`config.mk`:
```
export PLATFORM = ihp-sg13g2
export DESIGN_NAME = ps2_key_event_decoder_flat
export DESIGN_NICKNAME = d
export VERILOG_FILES = /design/src/rtl/ps2_pkg.sv /design/src/rtl/ps2_key_event_decoder_if.sv /design/src/rtl/ps2_event_fifo.sv /design/src/rtl/ps2_key_event_decoder.sv /design/src/flat_wrapper.sv
export SDC_FILE = /design/constraint.sdc
export NUM_CORES = 1
export LEC_CHECK = 0
export ABC_AREA = 1
export BUFFER_PORTS_ARGS = -buffer_cell sg13g2_buf_2
export CORE_ASPECT_RATIO = 1.75
export CORE_UTILIZATION = 34
export DETAILED_ROUTE_END_ITERATION = 8
export SLEW_MARGIN = 20
export SYNTH_ARGS = -nofsm -noshare
export SYNTH_HDL_FRONTEND = slang
export SYNTH_SLANG_ARGS = --single-unit
```
`constraint.sdc`:
```
create_clock -name clk -period 3.45 [get_ports clk]
set_clock_uncertainty 0.2 [all_clocks]
set_input_delay 0.345 -clock clk [delete_from_list [all_inputs] [get_ports clk]]
set_output_delay 0.345 -clock clk [all_outputs]
set_load 0.05 [all_outputs]
```
`src/rtl/ps2_pkg.sv`:
```
// Scan-code constants, decoder state encoding, event record layout and scan->ASCII map.
// Pure declarations: no latency of its own.
// No handshake of its own; shared by the decoder, its FIFO and the interface users.
package ps2_pkg;

    localparam logic [7:0] SC_EXT    = 8'hE0;
    localparam logic [7:0] SC_BRK    = 8'hF0;
    localparam logic [7:0] SC_LSHIFT = 8'h12;
    localparam logic [7:0] SC_RSHIFT = 8'h59;
    localparam logic [7:0] SC_CAPS   = 8'h58;
    localparam logic [7:0] SC_ACK    = 8'hFA;
    localparam logic [7:0] SC_BAT    = 8'hAA;
    localparam logic [7:0] SC_PAUSE  = 8'hE1;
    localparam logic [7:0] SC_ERR0   = 8'h00;
    localparam logic [7:0] SC_ERR1   = 8'hFF;

    typedef enum logic [1:0] {
        ST_IDLE,
        ST_BRK,
        ST_EXT,
        ST_EXT_BRK
    } ps2_state_t;

    typedef struct packed {
        logic       make;
        logic       ext;
        logic [7:0] code;
        logic [7:0] ascii;
    } evt_t;

    localparam int EVT_W = $bits(evt_t);

    // Set-2 scan codes; letters are mapped lower case first and shifted down by 0x20 when upper.
    function automatic logic [7:0] scan_to_ascii(input logic [7:0] code, input logic upper);
        logic [7:0] lc;
        logic       is_letter;
        lc        = 8'h00;
        is_letter = 1'b1;
        case (code)
            8'h1C: lc = 8'h61;  8'h32: lc = 8'h62;  8'h21: lc = 8'h63;  8'h23: lc = 8'h64;
            8'h24: lc = 8'h65;  8'h2B: lc = 8'h66;  8'h34: lc = 8'h67;  8'h33: lc = 8'h68;
            8'h43: lc = 8'h69;  8'h3B: lc = 8'h6A;  8'h42: lc = 8'h6B;  8'h4B: lc = 8'h6C;
            8'h3A: lc = 8'h6D;  8'h31: lc = 8'h6E;  8'h44: lc = 8'h6F;  8'h4D: lc = 8'h70;
            8'h15: lc = 8'h71;  8'h2D: lc = 8'h72;  8'h1B: lc = 8'h73;  8'h2C: lc = 8'h74;
            8'h3C: lc = 8'h75;  8'h2A: lc = 8'h76;  8'h1D: lc = 8'h77;  8'h22: lc = 8'h78;
            8'h35: lc = 8'h79;  8'h1A: lc = 8'h7A;
            default: is_letter = 1'b0;
        endcase
        if (is_letter) begin
            return upper ? (lc - 8'h20) : lc;
        end
        case (code)
            8'h45: return 8'h30;  8'h16: return 8'h31;  8'h1E: return 8'h32;  8'h26: return 8'h33;
            8'h25: return 8'h34;  8'h2E: return 8'h35;  8'h36: return 8'h36;  8'h3D: return 8'h37;
            8'h3E: return 8'h38;  8'h46: return 8'h39;
            8'h29: return 8'h20;
            8'h5A: return 8'h0D;
            8'h66: return 8'h08;
            default: return 8'h00;
        endcase
    endfunction

endpackage

```
`src/rtl/ps2_key_event_decoder_if.sv`:
```
// Receiver-side byte handshake plus the ready/valid key-event output bundle.
// No latency: wiring only.
// master = decoder, slave = keyboard receiver / event consumer side.
interface ps2_key_event_decoder_if #(
    parameter int FIFO_DEPTH = 8,
    parameter int COUNT_W    = $clog2(FIFO_DEPTH) + 1
);
    logic [7:0]         ps2_data_in;
    logic               ps2_ready;
    logic               ps2_nextdata_n;
    logic               evt_valid;
    logic               evt_ready;
    logic               evt_make;
    logic               evt_ext;
    logic [7:0]         evt_code;
    logic [7:0]         evt_ascii;
    logic [COUNT_W-1:0] evt_count;

    modport master (
        input  ps2_data_in, ps2_ready, evt_ready,
        output ps2_nextdata_n, evt_valid, evt_make, evt_ext, evt_code, evt_ascii, evt_count
    );

    modport slave (
        output ps2_data_in, ps2_ready, evt_ready,
        input  ps2_nextdata_n, evt_valid, evt_make, evt_ext, evt_code, evt_ascii, evt_count
    );
endinterface

```
`src/rtl/ps2_event_fifo.sv`:
```
// Synchronous ready/valid event queue with a registered head (read) port.
// Latency: entry written at edge W is visible on rd_vld after edge W+1.
// Backpressure: full when count==DEPTH; a same-cycle pop does not free a slot.
module ps2_event_fifo #(
    parameter int DEPTH = 8,
    parameter int WIDTH = 18,
    parameter int CNT_W = $clog2(DEPTH) + 1
) (
    input  logic             clk,
    input  logic             clr,
    input  logic             wr_vld,
    input  logic [WIDTH-1:0] wr_dat,
    output logic             full,
    output logic             rd_vld,
    input  logic             rd_rdy,
    output logic [WIDTH-1:0] rd_dat,
    output logic [CNT_W-1:0] count
);
    localparam int PTR_W = (DEPTH > 1) ? $clog2(DEPTH) : 1;

    logic [WIDTH-1:0] mem [DEPTH];
    logic [PTR_W-1:0] wr_ptr;
    logic [PTR_W-1:0] rd_ptr;
    logic [PTR_W-1:0] rd_ptr_nxt;
    logic [CNT_W-1:0] cnt;
    logic [CNT_W-1:0] cnt_after_pop;
    logic             push;
    logic             pop;

    assign full          = (cnt == CNT_W'(DEPTH));
    assign push          = wr_vld && !full;
    assign pop           = rd_vld && rd_rdy;
    assign rd_ptr_nxt    = rd_ptr + PTR_W'(pop);
    assign cnt_after_pop = cnt - CNT_W'(pop);
    assign count         = cnt;

    always_ff @(posedge clk) begin
        if (push) begin
            mem[wr_ptr] <= wr_dat;
        end
    end

    // Head reloads only from entries that already existed before this edge, so a
    // fresh write always takes one extra cycle to reach the read port.
    always_ff @(posedge clk) begin
        if (clr) begin
            wr_ptr <= '0;
            rd_ptr <= '0;
            cnt    <= '0;
            rd_vld <= 1'b0;
            rd_dat <= '0;
        end else begin
            if (push) begin
                wr_ptr <= wr_ptr + PTR_W'(1);
            end
            rd_ptr <= rd_ptr_nxt;
            cnt    <= cnt_after_pop + CNT_W'(push);
            rd_vld <= (cnt_after_pop != '0);
            rd_dat <= (cnt_after_pop != '0) ? mem[rd_ptr_nxt] : '0;
        end
    end
endmodule

```
`src/rtl/ps2_key_event_decoder.sv`:
```
// PS/2 scan bytes -> queued key events (make/break, ext, code, ASCII); TYPEMATIC_FILTER_EN drops auto-repeat makes.
// Latency: byte accepted at edge N is written at N+1 and visible on evt_valid after N+2.
// Backpressure: event bytes wait with ps2_nextdata_n high while the FIFO is full; prefixes never wait.
module ps2_key_event_decoder
    import ps2_pkg::*;
#(
    parameter int FIFO_DEPTH = 8,
    parameter int COUNT_W    = $clog2(FIFO_DEPTH) + 1
) (
    input  logic clk,
    input  logic clr,
    input  logic en,
    ps2_key_event_decoder_if.master bus
);
    ps2_state_t         state;
    logic               nextdata_n_q;
    logic               lshift;
    logic               rshift;
    logic               caps;
    logic               caps_held;
    logic               push_vld;
    evt_t               push_dat;
    logic               fifo_full;
    logic               head_vld;
    evt_t               head;
    logic [COUNT_W-1:0] fifo_count;
`ifdef TYPEMATIC_FILTER_EN
    logic [127:0]       held;
`endif

    logic [7:0] b;
    logic       is_drop;
    logic       is_prefix;
    logic       ext_c;
    logic       make_c;
    logic       filtered;
    logic       needs_space;
    logic       accept;
    logic [7:0] ascii_c;

    assign b = bus.ps2_data_in;

    always_comb begin
        is_drop   = b inside {SC_ACK, SC_BAT, SC_PAUSE, SC_ERR0, SC_ERR1};
        is_prefix = ((state == ST_IDLE) && ((b == SC_EXT) || (b == SC_BRK))) ||
                    ((state == ST_EXT)  && (b == SC_BRK));
        ext_c     = (state == ST_EXT) || (state == ST_EXT_BRK);
        make_c    = (state == ST_IDLE) || (state == ST_EXT);
        ascii_c   = ext_c ? 8'h00 : scan_to_ascii(b, (lshift | rshift) ^ caps);
`ifdef TYPEMATIC_FILTER_EN
        filtered  = !ext_c && make_c && !b[7] && held[b[6:0]];
`else
        filtered  = 1'b0;
`endif
        needs_space = !is_drop && !is_prefix && !filtered;
        accept      = en && bus.ps2_ready && nextdata_n_q && !(needs_space && fifo_full);
    end

    always_ff @(posedge clk) begin
        if (clr) begin
            state        <= ST_IDLE;
            nextdata_n_q <= 1'b1;
            lshift       <= 1'b0;
            rshift       <= 1'b0;
            caps         <= 1'b0;
            caps_held    <= 1'b0;
            push_vld     <= 1'b0;
            push_dat     <= '0;
`ifdef TYPEMATIC_FILTER_EN
            held         <= '0;
`endif
        end else begin
            // Strobe low for one cycle only; it gates accept, so no byte is taken twice.
            nextdata_n_q <= !accept;
            push_vld     <= accept && needs_space;
            if (accept) begin
                if (is_drop) begin
                    state <= ST_IDLE;
                end else if (is_prefix) begin
                    if (b == SC_EXT) begin
                        state <= ST_EXT;
                    end else if (state == ST_EXT) begin
                        state <= ST_EXT_BRK;
                    end else begin
                        state <= ST_BRK;
                    end
                end else begin
                    state <= ST_IDLE;
                    if (needs_space) begin
                        push_dat <= {make_c, ext_c, b, ascii_c};
                    end
                    if (needs_space && !ext_c) begin
                        if (b == SC_LSHIFT) lshift <= make_c;
                        if (b == SC_RSHIFT) rshift <= make_c;
                        if (b == SC_CAPS) begin
                            if (make_c && !caps_held) caps <= !caps;
                            caps_held <= make_c;
                        end
`ifdef TYPEMATIC_FILTER_EN
                        if (!b[7]) held[b[6:0]] <= make_c;
`endif
                    end
                end
            end
        end
    end

    ps2_event_fifo #(
        .DEPTH (FIFO_DEPTH),
        .WIDTH (EVT_W),
        .CNT_W (COUNT_W)
    ) u_fifo (
        .clk    (clk),
        .clr    (clr),
        .wr_vld (push_vld),
        .wr_dat (push_dat),
        .full   (fifo_full),
        .rd_vld (head_vld),
        .rd_rdy (bus.evt_ready),
        .rd_dat (head),
        .count  (fifo_count)
    );

    assign bus.ps2_nextdata_n = nextdata_n_q;
    assign bus.evt_valid      = head_vld;
    assign bus.evt_make       = head.make;
    assign bus.evt_ext        = head.ext;
    assign bus.evt_code       = head.code;
    assign bus.evt_ascii      = head.ascii;
    assign bus.evt_count      = fifo_count;
endmodule

```
`src/flat_wrapper.sv`:
```
// flat-port wrapper written by rule: the top's interface ports become plain ports
module ps2_key_event_decoder_flat import ps2_pkg::*;
#(
    parameter int FIFO_DEPTH = 8,
    parameter int COUNT_W    = $clog2(FIFO_DEPTH) + 1
)
  (clk, clr, en, bus_ps2_data_in, bus_ps2_ready, bus_evt_ready, bus_ps2_nextdata_n, bus_evt_valid, bus_evt_make, bus_evt_ext, bus_evt_code, bus_evt_ascii, bus_evt_count);
  ps2_key_event_decoder_if #(.FIFO_DEPTH(FIFO_DEPTH), .COUNT_W(COUNT_W)) bus_i ();
  input  logic clk;
  input  logic clr;
  input  logic en;
  input wire logic [$bits(bus_i.ps2_data_in)-1:0] bus_ps2_data_in;
  input wire logic [$bits(bus_i.ps2_ready)-1:0] bus_ps2_ready;
  input wire logic [$bits(bus_i.evt_ready)-1:0] bus_evt_ready;
  output wire logic [$bits(bus_i.ps2_nextdata_n)-1:0] bus_ps2_nextdata_n;
  output wire logic [$bits(bus_i.evt_valid)-1:0] bus_evt_valid;
  output wire logic [$bits(bus_i.evt_make)-1:0] bus_evt_make;
  output wire logic [$bits(bus_i.evt_ext)-1:0] bus_evt_ext;
  output wire logic [$bits(bus_i.evt_code)-1:0] bus_evt_code;
  output wire logic [$bits(bus_i.evt_ascii)-1:0] bus_evt_ascii;
  output wire logic [$bits(bus_i.evt_count)-1:0] bus_evt_count;
  assign bus_i.ps2_data_in = bus_ps2_data_in;
  assign bus_i.ps2_ready = bus_ps2_ready;
  assign bus_i.evt_ready = bus_evt_ready;
  assign bus_ps2_nextdata_n = bus_i.ps2_nextdata_n;
  assign bus_evt_valid = bus_i.evt_valid;
  assign bus_evt_make = bus_i.evt_make;
  assign bus_evt_ext = bus_i.evt_ext;
  assign bus_evt_code = bus_i.evt_code;
  assign bus_evt_ascii = bus_i.evt_ascii;
  assign bus_evt_count = bus_i.evt_count;
  ps2_key_event_decoder #(.FIFO_DEPTH(FIFO_DEPTH), .COUNT_W(COUNT_W)) u_core (.clk(clk), .clr(clr), .en(en), .bus(bus_i));
endmodule
```
==> run_results.csv, run 1 <==
group,metric,value,unit
sta,drv_fanout,1,
critical_path,r2r_setup_slack,1.43,ns
sta,max_slew.worst_pin.slew,0.818,ns
critical_path,worst_ep_arrival_time,1.99,ns
floorplan,rows,78,
sta,fin_crit_sh,58.6,%
drt,wire_per_inst,23.1,µm
synthesis,yosysMostFrequentCell,"nand2_1",
drt,vias,8078,
drt,drt_pass1_iterations,5,
min_path,whs_endpoint,"u_core.push_dat[11]$_SDFFE_PP0P_",
finish,nNetsFinal,1432,
critical_path,path_class,"reg -> reg",
global_route,grt.overflow.total,0,
clocking,clkLatencyLatePin,0.29,ns
critical_path,reg2reg_depth,15,
sta,finalSetupTns,0,ns
floorplan,die_h,332,µm
critical_path,worstReg2RegStart,"u_core.u_fifo.rd_vld$_SDFF_PP0_",
sta,max_freq,494,MHz
clocking,hold_buffers,0,
critical_path,r2r_end,"u_core.u_fifo.rd_dat[10]$_SDFF_PP0_",
floorplan,die_area,0.0681,mm²
critical_path,cp-end-kind,"flop",
placed_design,gp_routability_congestion,0.478,
sta,slew_headroom,67.4,%
floorplan,tapCellCount,0,
drt,vias_per_cell,5.69,
placed_design,portBuffers,35,
synthesis,synthTopCellsByArea,"dfrbpq_1 54%, nand2_1 9.8%, o21ai_1 9.0%",
synthesis,yosysTopAreaCellShare,53.9,%
synthesis,syn_avg_cell_area,15.3,µm²
drt,drtIter0Drc,537,
clocking,clk_pin_slew,0.02,ns
drt,routed_wl,32800,µm
global_route,grt_pass1_wl,51300,µm
synthesis,ys_seq_area_share,53.9,%
drt,metal4RoutedLength,1840,µm
power_and_ir_drop,peakVddDrop,7.74,mV
clocking,h-tree-depth,5,
finish,seq_area,0.00926,mm²
sta,timing.hold.ws,0.0631,ns
power_and_ir_drop,leakagePower,1910,nW
drt,wl_metal2,19100,µm
drt,drc,0,
synthesis,synth_seq_cells,189,
drt,route.metal3.wl,11800,µm
sta,setup_viol,0,
critical_path,cp_max_fo,8,
clocking,cts_root_buf,"buf_16",
critical_path,critPathLaunchType,"flop",
global_route,grt_pass1_vias,7798,
clocking,cts_buffers,49,
global_route,grt_max_degree,17,
drt,antenna_left,0,
sta,rsz0062_at_grt,"false",
synthesis,syn_area,0.0172,mm²
floorplan,core,0.0500,mm²
sta,drv_slew,0,
finish,multi_input_comb_area,0.00674,mm²
run,maxCapViolCount,0,
synthesis,synthFlopType,"dfrbpq_1",
synthesis,synth_common_cells,"232 x nand2_1, 189 x dfrbpq_1, 171 x o21ai_1",
power_and_ir_drop,powerDensity,310,mW/mm²
clocking,post_cts_resized,0,
placed_design,dpl.hpwl,25300,µm
finish,nFillCells,3087,
finish,drive_gt1_share,8.87,%
sta,period_needed,2.02,ns
finish,syn_to_final_growth,22.5,%
synthesis,synthCells,1123,
synthesis,yosys_warnings,1,
clocking,cts_tree,"done",
synthesis,synth_cell_types,32,
run_status,status,"complete, but fails checks",
floorplan,dieWidth,205,µm
min_path,holdPathStages,3,
min_path,holdCritStartpoint,"bus_ps2_data_in[3]",
run_status,violations,"max-fanout violations",
clocking,clk_path_buf_depth,3,
floorplan,initial_core_util,34.4,%
clocking,cts_sinks,189,
sta,finalHoldViolations,0,
global_route,antenna_found_initial,0,
floorplan,num_io_pins,37,
critical_path,worstPathRequired,3.42,ns
finish,diodes,0,
synthesis,synth.largest_area_cell,"dfrbpq_1",
min_path,min_path_type,"in -> reg",
clocking,postCtsSetupRepairBufs,0,
global_route,grt.total_usage,6.51,%
power by group:
group          internal, mW  switching, mW  total (mW)
combinational         0.138          0.355       0.494
sequential             3.12         0.0425        3.17
clock                  2.06          0.797        2.86
cell families (layout without fill, tap and decap cells):
| kind of cell | Yosys count | in the layout | share of synthesized area (%) |
|---|---|---|---|
| AND/OR/NAND/NOR | 546 | 546 | 26.2 |
| AO/OA/AOI/OAI | 235 | 235 | 12.5 |
| flip-flops | 189 | 189 | 53.9 |
| buffers and inverters | 146 | 255 | 6.86 |
| XOR/XNOR | 5 | 5 | 0.422 |
| other | 2 | 190 | 0.0844 |
metal layers:
| metal | share of wire, % | global-route usage, % | vias to the layer above |
|---|---|---|---|
| Metal1 | - | - | 4218 |
| Metal2 | 58 | 18.4 | 3595 |
| Metal3 | 36 | 8.43 | 265 |
| Metal4 | 5.6 | 0.275 | 0 |
| Metal5 | 0 | 0 | - |
registers in the layout, summed over array words and instances, names as in the netlist:
signal / count
u_core.u_fifo.mem: 136
u_core.push_dat: 17
u_core.u_fifo.rd_dat: 17
u_core.u_fifo.count: 4
u_core.u_fifo.rd_ptr: 3
u_core.u_fifo.wr_ptr: 3
u_core.state: 2
u_core.bus.ps2_nextdata_n: 1
u_core.caps: 1
u_core.caps_held: 1
u_core.lshift: 1
u_core.push_vld: 1
u_core.rshift: 1
u_core.u_fifo.rd_vld: 1
per-stage QoR:
stage / area, µm² / cells / power, mW / utilization, % / setup slack [ns]
2_1_floorplan: 18600 / 1311 / 3.52 / - / 1.93
3_3_place_gp: 18800 / 1368 / 3.67 / 37.7 / 1.22
3_5_place_dp: 18800 / 1368 / 3.68 / 37.7 / 1.21
4_1_cts: 21100 / 1420 / 6.54 / 42.1 / 1.34
5_1_grt: 21100 / 1420 / 6.70 / 42.1 / 1.18
6_report: 21100 / 1420 / 6.52 / 42.1 / 1.43
cells in the final DEF (no fill, tap or decap), drive strengths merged:
| cell | n |
|---|---|
| a21o | 3 |
| a21oi | 61 |
| and2 | 2 |
| and3 | 1 |
| and4 | 1 |
| buf | 174 |
| dfrbpq | 189 |
| inv | 81 |
| nand2 | 244 |
| nand2b | 111 |
| nand3 | 83 |
| nand4 | 6 |
| nor2 | 65 |
| nor2b | 9 |
| nor3 | 21 |
| nor4 | 3 |
| o21ai | 171 |
| tiehi | 189 |
| tielo | 1 |
| xnor2 | 4 |
| xor2 | 1 |
worst max path at each step:
stage	from	to	slack (ns)	cells past startpoint
floorplan	u_core.u_fifo.rd_vld$_SDFF_PP0_	u_core.u_fifo.rd_dat[17]$_SDFF_PP0_	1.93	12
global placement	bus_evt_ready	u_core.u_fifo.rd_dat[13]$_SDFF_PP0_	1.22	15
detailed placement	bus_evt_ready	u_core.u_fifo.rd_dat[13]$_SDFF_PP0_	1.21	15
CTS	u_core.u_fifo.count[1]$_SDFF_PP0_	u_core.u_fifo.mem[6][12]$_DFFE_PP_	1.34	7
global route	u_core.u_fifo.count[0]$_SDFF_PP0_	u_core.u_fifo.mem[6][12]$_DFFE_PP_	1.18	7
finish	u_core.u_fifo.rd_vld$_SDFF_PP0_	u_core.u_fifo.rd_dat[10]$_SDFF_PP0_	1.43	15
critical path, stage by stage (launching register included):
cell and delay (ns):
dfrbpq_1 0.18, nand2_2 0.09, nor2_1 0.10, nand2_1 0.08, inv_1 0.05, nand2_1 0.05
nand2_1 0.14, buf_1 0.20, buf_1 0.16, buf_1 0.16, buf_1 0.16, nand2b_1 0.09
nand3_1 0.06, nand3_1 0.08, nand2_1 0.04, a21oi_1 0.04
layout make-up:
class	count	share of cell area, %
inverter	78	2.22
timing repair buffer	125	4.62
clock buffer	49	10.6
tie	190	6.55
sequential	189	44.0
multi-input combinational	786	32.0
clock inverter	3	0.0776
Power figures use the tool's default switching activity.
==> inputs of run 2 (changes only) <==
--- a/config.mk
+++ b/config.mk
@@ -5,7 +5,7 @@
 export SDC_FILE = /design/constraint.sdc
 export NUM_CORES = 1
 export LEC_CHECK = 0
-export ABC_AREA = 1
+export ABC_AREA = 0
 export BUFFER_PORTS_ARGS = -buffer_cell sg13g2_buf_2
 export CORE_ASPECT_RATIO = 1.75
 export CORE_UTILIZATION = 34
==> constraint.sdc (replaced) <==
create_clock -name clk -period 1.7 [get_ports clk]
set_clock_uncertainty 0.2 [all_clocks]
set_input_delay 0.17 -clock clk [delete_from_list [all_inputs] [get_ports clk]]
set_output_delay 0.17 -clock clk [all_outputs]
set_load 0.05 [all_outputs]
==> run 2 against run 1 <==
  * The flow still finishes with violations (max-fanout violations)
  * Global-route usage fell by 0.21 points
  * Cell area up 4.2%
  * Die area grew 1.7%
  * Sequential cell count unchanged
  * Area after synthesis increased by 2.0%
  * Register-to-register slack got worse by 1.3 ns
  * Hold slack lost 0.031 ns
  * Power rose by 100%
  * Critical endpoint is now u_core.push_dat[4]$_SDFFE_PP0P_
  * Largest cell class unchanged
==> run_results.csv, run 2 <==
group,metric,value,unit
sta,drv_fanout,1,
floorplan,core,0.0512,mm²
sta,max_slew.worst_pin.slew,0.500,ns
sta,slew_headroom,80.1,%
drt,drtIter0Drc,378,
synthesis,synth_seq_cells,189,
placed_design,placed_area,0.0193,mm²
min_path,min_path_type,"in -> reg",
run_status,violations,"max-fanout violations",
global_route,grt_pass1_vias,7110,
critical_path,cp_max_fo,7,
clocking,cts_buffers,49,
floorplan,dieWidth,207,µm
synthesis,synthFlopType,"dfrbpq_1",
synthesis,synth_cell_types,40,
synthesis,yosysTopAreaCellShare,52.8,%
clocking,clk_pin_slew,0.02,ns
critical_path,cp-end-kind,"flop",
drt,vias,6817,
sta,fin_crit_sh,98.1,%
drt,antenna_left,0,
synthesis,synth.largest_area_cell,"dfrbpq_1",
synthesis,yosys_warnings,1,
critical_path,reg2reg_depth,7,
critical_path,critPathLaunchType,"input port",
floorplan,die_area,0.0693,mm²
critical_path,path_class,"in -> reg",
sta,period_needed,1.67,ns
critical_path,worstPathRequired,1.66,ns
power_and_ir_drop,p_total,13.3,mW
finish,syn_to_final_growth,25.1,%
critical_path,cp_slowest_cell,"dlygate4sd3_1",
floorplan,die_h,335,µm
clocking,cts_sinks,189,
synthesis,syn_area,0.0175,mm²
finish,largest_reg_flops,136,
finish,nNetsFinal,1147,
critical_path,r2r_setup_slack,0.11,ns
placed_design,portBuffers,35,
clocking,clkLatencyLatePin,0.30,ns
floorplan,rows,79,
floorplan,initial_core_util,34.3,%
finish,reg.largest.list,"u_core.u_fifo.mem x136, u_core.push_dat x17, u_core.u_fifo.rd_dat x17",
global_route,grt_pass1_wl,49600,µm
sta,finalSetupTns,0,ns
finish,diodes,0,
synthesis,syn_avg_cell_area,21.9,µm²
finish,drive_gt1_share,13.9,%
synthesis,synthTopCellsByArea,"dfrbpq_1 53%, mux2_1 14%, mux4_1 7.4%",
sta,rsz0062_at_grt,"true",
drt,routed_wl,31900,µm
placed_design,dpl.hpwl,24100,µm
clocking,cts_root_buf,"buf_16",
clocking,h-tree-depth,5,
critical_path,worstReg2RegStart,"u_core.u_fifo.count[2]$_SDFF_PP0_",
critical_path,cp-startpoint,"bus_ps2_data_in[6]",
critical_path,endpoint,"u_core.push_dat[4]$_SDFFE_PP0P_",
power_and_ir_drop,powerDensity,608,mW/mm²
synthesis,yosysMostFrequentCell,"dfrbpq_1",
clocking,clk_path_buf_depth,3,
synthesis,synthCells,802,
global_route,grt_max_degree,17,
run_status,status,"complete, but fails checks",
critical_path,worst_ep_arrival_time,1.63,ns
run,maxCapViolCount,0,
placed_design,gp_routability_congestion,0.527,
global_route,grt.overflow.total,0,
finish,most-common-layout-cells,"189 x tiehi, 188 x dfrbpq_1, 139 x mux2_1",
synthesis,ys_seq_area_share,52.8,%
drt,drt_pass1_iterations,5,
critical_path,max_stage_delay,0.35,ns
sta,drv_slew,0,
finish,final_area,0.0219,mm²
floorplan,num_io_pins,37,
critical_path,critical_path.cell_chain,"dlygate4sd3_1 > buf_4 > or4_1 > a21oi_2 > or4_1 > or2_2 > buf_1 > nor4_2 > nor4_2",
sta,max_freq,600,MHz
power_and_ir_drop,leakagePower,1980,nW
drt,vias_per_cell,6.00,
clocking,cts_tree,"done",
critical_path,r2r_end,"u_core.u_fifo.mem[2][8]$_DFFE_PP_",
finish,top_register,"u_core.u_fifo.mem",
sta,setup_viol,0,
sta,finalHoldViolations,0,
synthesis,synth_common_cells,"189 x dfrbpq_1, 139 x mux2_1, 70 x nand2_1",
global_route,antenna_found_initial,0,
drt,drc,0,
drt,wire_per_inst,28.0,µm
finish,final_common_cell,"tiehi",
global_route,grt.total_usage,6.30,%
floorplan,tapCellCount,0,
power_and_ir_drop,peakVddDrop,9.81,mV
run 2: changes by cell type after synthesis, sizes merged, moves of 20 or more:
| cell | change |
|---|---|
| mux4 | +34 |
| mux2 | +139 |
| nor2 | -27 |
| nand2 | -174 |
| o21ai | -150 |
| nand3 | -66 |
| nand2b | -91 |
| buf | +20 |
| inv | -69 |
run 2: final cells by class:
cell class              count  area [µm²]
multi-input cells         514        7180
repair buffers            181        1820
inverters                   9        50.8
clock buffers              50        2230
tie cells                 190        1380
fillers                  2996       29200
clock inverters             3        16.3
flip-flops and latches    189        9260
run 2: stage by stage:
step                hold WS, ns  std cells  utilization, %  setup slack (ns)
floorplan                0.0806        990               -            0.0308
global placement         0.0851       1064            37.8            0.0475
detailed placement       0.0878       1064            37.8          -0.00704
CTS                     0.00484       1127            42.5            0.0274
global route             0.0257       1136            42.9           -0.0220
finish                   0.0324       1136            42.9            0.0325
run 2: how the worst min path moves through the flow:
stage | startpoint | endpoint | cells past startpoint
detailed placement | u_core.push_dat[1]$_SDFFE_PP0P_ | u_core.push_dat[1]$_SDFFE_PP0P_ | 2
global route | bus_evt_ready | u_core.u_fifo.count[2]$_SDFF_PP0_ | 5
finish | bus_evt_ready | u_core.u_fifo.count[2]$_SDFF_PP0_ | 5
global placement | u_core.push_dat[15]$_SDFFE_PP0P_ | u_core.push_dat[15]$_SDFFE_PP0P_ | 2
floorplan | u_core.caps_held$_SDFFE_PP0P_ | u_core.caps_held$_SDFFE_PP0P_ | 2
CTS | bus_ps2_data_in[0] | u_core.caps$_SDFFE_PP0P_ | 6
run 2: cells by family after synthesis:
logic type      Yosys count  synth area share [%]
simple gates            238                  12.6
flops                   189                  52.8
mux                     173                  21.8
buf+inv                  97                  6.53
compound gates           87                  4.92
xor+xnor                 16                  1.32
other cells               2                0.0828
run 2: layer usage:
layer   GRT usage, %  wire length (µm)  vias to the layer above
Metal1             -                 -                     3513
Metal2          17.2             18400                     3123
Metal3          8.64             12100                      181
Metal4         0.214              1340                        0
Metal5             0                 0                        -
run 2: repair_timing:
item / in CTS / in global routing
setup endpoints to repair: 0 / 38
hold buffers: 10 / 0
setup buffers: 0 / 9
gates resized for setup: 0 / 26
hold endpoints to repair: 12 / 0
run 2: worst max-delay path: cells and delay by family:
kind | cells | cell delay [ns]
and+or+nand+nor | 5 | 0.82
buffers and inverters | 3 | 0.56
AOI/OAI and AO/OA | 1 | 0.07
run 2: where the power goes:
| group | internal [mW] | total, mW | switching [mW] |
|---|---|---|---|
| clock | 4.18 | 5.78 | 1.60 |
| combinational | 0.556 | 1.22 | 0.661 |
| sequential | 6.28 | 6.33 | 0.0558 |
==> inputs of run 3 (changes only) <==
--- a/config.mk
+++ b/config.mk
@@ -8,6 +8,7 @@
 export ABC_AREA = 0
 export BUFFER_PORTS_ARGS = -buffer_cell sg13g2_buf_2
 export CORE_ASPECT_RATIO = 1.75
+export CORE_MARGIN = 30
 export CORE_UTILIZATION = 34
 export DETAILED_ROUTE_END_ITERATION = 8
 export SLEW_MARGIN = 20
==> constraint.sdc (replaced) <==
create_clock -name clk -period 1.8 [get_ports clk]
set_clock_uncertainty 0.2 [all_clocks]
set_input_delay 0.18 -clock clk [delete_from_list [all_inputs] [get_ports clk]]
set_output_delay 0.18 -clock clk [all_outputs]
set_load 0.05 [all_outputs]
==> run 3 against run 2 <==
  * The flow still finishes with violations (max-fanout violations)
  * First-iteration DRC count down 20%
  * Wire length down 0.84%
  * Largest power group unchanged
  * Critical endpoint is now u_core.u_fifo.mem[0][8]$_DFFE_PP_
  * Sequential share of layout area up 1.2 points
  * Cell area down 2.8%
  * Clock-buffer cell count down 1
  * Combinational power down 16%
  * Register-to-register slack better by 0.05 ns
  * Via count down 2.2%
  * Core utilization down 1.2 points
==> run_results.csv, run 3 (synthesis gave the netlist of run 2 again) <==
group,metric,value,unit
sta,rsz0062_at_grt,"false",
run,maxCapViolCount,0,
clocking,clk_path_buf_depth,3,
placed_design,dp_slack,-0.0148,ns
drt,antenna_left,0,
clocking,cts_root_buf,"buf_16",
clocking,clk_pin_slew,0.02,ns
clocking,clkLatencyLatePin,0.30,ns
power_and_ir_drop,leakagePower,2010,nW
floorplan,dieWidth,232,µm
drt,vias_per_cell,6.10,
critical_path,cp-startpoint,"u_core.u_fifo.count[2]$_SDFF_PP0_",
sta,setup_viol,0,
clocking,hold_buffers,1,
floorplan,core,0.0512,mm²
critical_path,cp_slowest_cell,"buf_2",
clocking,cts_buffers,49,
drt,wire_per_inst,28.9,µm
sta,period_needed,1.64,ns
finish,largest_reg_flops,136,
clocking,postCtsSetupRepairBufs,0,
power_and_ir_drop,powerDensity,585,mW/mm²
finish,finish.utilization,41.7,%
critical_path,worst_ep_arrival_time,1.61,ns
placed_design,gp_routability_congestion,0.493,
power_and_ir_drop,power_frac_seq,48.0,%
sta,finalHoldViolations,0,
critical_path,worstPathRequired,1.77,ns
global_route,antenna_found_initial,0,
run_status,violations,"max-fanout violations",
critical_path,reg2reg_depth,6,
global_route,grt_pass1_vias,6913,
global_route,grt.total_usage,5.11,%
floorplan,rows,79,
critical_path,worstReg2RegStart,"u_core.u_fifo.count[2]$_SDFF_PP0_",
min_path,whs_endpoint,"u_core.bus.ps2_nextdata_n$_SDFF_PP1_",
drt,drt_pass1_iterations,4,
sta,slew_headroom,85.9,%
critical_path,critPathBufInv,1,
placed_design,placed_area,0.0191,mm²
finish,diodes,0,
sta,layout_setup_ws,0.159,ns
power_and_ir_drop,p_clk_share,43.7,%
clocking,h-tree-depth,5,
sta,drv_slew,0,
critical_path,path_class,"reg -> reg",
sta,drv_fanout,1,
sta,max_slew.worst_pin.slew,0.353,ns
placed_design,post-place-cells,1040,
global_route,grt.overflow.total,0,
clocking,post_cts_resized,0,
finish,nFillCells,3000,
global_route,grt_max_degree,17,
placed_design,portBuffers,35,
finish,drive_gt1_share,12.1,%
floorplan,initial_core_util,34.3,%
global_route,grt_pass1_wl,49200,µm
power_and_ir_drop,peakVddDrop,8.30,mV
sta,finalSetupTns,0,ns
finish,nNetsFinal,1105,
finish,top_register,"u_core.u_fifo.mem",
finish,reg.largest.list,"u_core.u_fifo.mem x136, u_core.push_dat x17, u_core.u_fifo.rd_dat x17",
power_and_ir_drop,combPwrFrac,8.3,%
floorplan,num_io_pins,37,
critical_path,r2r_end,"u_core.u_fifo.mem[0][8]$_DFFE_PP_",
drt,routed_wl,31600,µm
critical_path,critPathLaunchType,"flop",
finish,stdcell_count,1093,
min_path,min_path_type,"in -> reg",
critical_path,r2r_setup_slack,0.16,ns
power_and_ir_drop,p_int,10.3,mW
finish,most-common-layout-cells,"189 x dfrbpq_1, 189 x tiehi, 139 x mux2_1",
min_path,holdPathStages,4,
power_and_ir_drop,p_sw,2.16,mW
floorplan,die_area,0.0835,mm²
critical_path,cp-end-kind,"flop",
sta,max_freq,609,MHz
min_path,holdCritStartpoint,"en",
power_and_ir_drop,p_sw_share,17.3,%
floorplan,tapCellCount,0,
critical_path,max_stage_delay,0.26,ns
run_status,status,"complete, but fails checks",
finish,syn_to_final_growth,21.6,%
finish,final_area,0.0213,mm²
placed_design,dpl.hpwl,24000,µm
clocking,cts_tree,"done",
clocking,cts_sinks,189,
critical_path,critical_path.cell_chain,"nand2b_1 > o21ai_1 > or2_1 > nor3_1 > buf_2 > mux2_1",
critical_path,cp_max_fo,8,
sta,fin_crit_sh,91.2,%
critical_path,crit_family,"simple AND/OR/NAND/NOR gates",
drt,drtIter0Drc,302,
floorplan,die_h,360,µm
drt,vias,6668,
drt,drc,0,
==> run 3: cell count changes in the layout (fill, tap and decap cells not counted), sizes merged <==
| cell | previous run | this run |
|---|---|---|
| buf | 221 | 187 |
| dlygate4sd3 | 10 | 1 |
==> run 3: tightest hold or removal path: cells and delay by family <==
family | cells | cell delay, ns
and+or+nand+nor | 2 | 0.13
AOI/OAI and AO/OA | 1 | 0.10
buffers and inverters | 1 | 0.06
==> run 3: worst max path at each step <==
| stage | to | slack (ns) | cells after the start |
|---|---|---|---|
| after global routing | u_core.push_dat[5]$_SDFFE_PP0P_ | 0.07 | 7 |
| after CTS | u_core.u_fifo.mem[0][4]$_DFFE_PP_ | 0.14 | 6 |
| after floorplan | u_core.lshift$_SDFFE_PP0P_ | 0.09 | 9 |
| after detailed placement | u_core.push_dat[6]$_SDFFE_PP0P_ | -0.01 | 9 |
| after global placement | u_core.push_dat[5]$_SDFFE_PP0P_ | 0.02 | 9 |
| final | u_core.u_fifo.mem[0][8]$_DFFE_PP_ | 0.16 | 6 |
==> run 3: power groups by stage <==
| stage | registers [mW] | clock network (mW) | logic, mW |
|---|---|---|---|
| finish | 5.99 | 5.45 | 1.03 |
| global route | 6.00 | 5.69 | 1.13 |
| CTS | 5.99 | 5.50 | 1.05 |
| detailed placement | 6.03 | 0 | 1.04 |
| global placement | 6.03 | 0 | 1.03 |
| floorplan | 6.10 | 0 | 0.720 |
==> run 3: metrics by stage <==
| step | hold slack [ns] | power [mW] |
|---|---|---|
| 3_3_place_gp | 0.0903 | 7.06 |
| 2_1_floorplan | 0.0806 | 6.82 |
| 3_5_place_dp | 0.0906 | 7.08 |
| 5_1_grt | 0.00133 | 12.8 |
| 6_report | 0.0522 | 12.5 |
| 4_1_cts | 0.00429 | 12.5 |
==> run 3: cell type report <==
type	count	area (µm²)	area share, %
multi-input cells	514	7120	33.4
inverters	9	49.0	0.230
flip-flops and latches	189	9260	43.4
repair buffers	139	1280	6.01
clock buffers	49	2220	10.4
clock inverters	3	16.3	0.0766
tie cells	190	1380	6.47
==> run 3: layer usage <==
metal   track usage (%)  vias up  wire length (µm)
Metal2             13.9     3041             17500
Metal5                0        -                22
Metal3             7.00      206             12400
Metal4            0.304        3              1630
Metal1                -     3418                 -
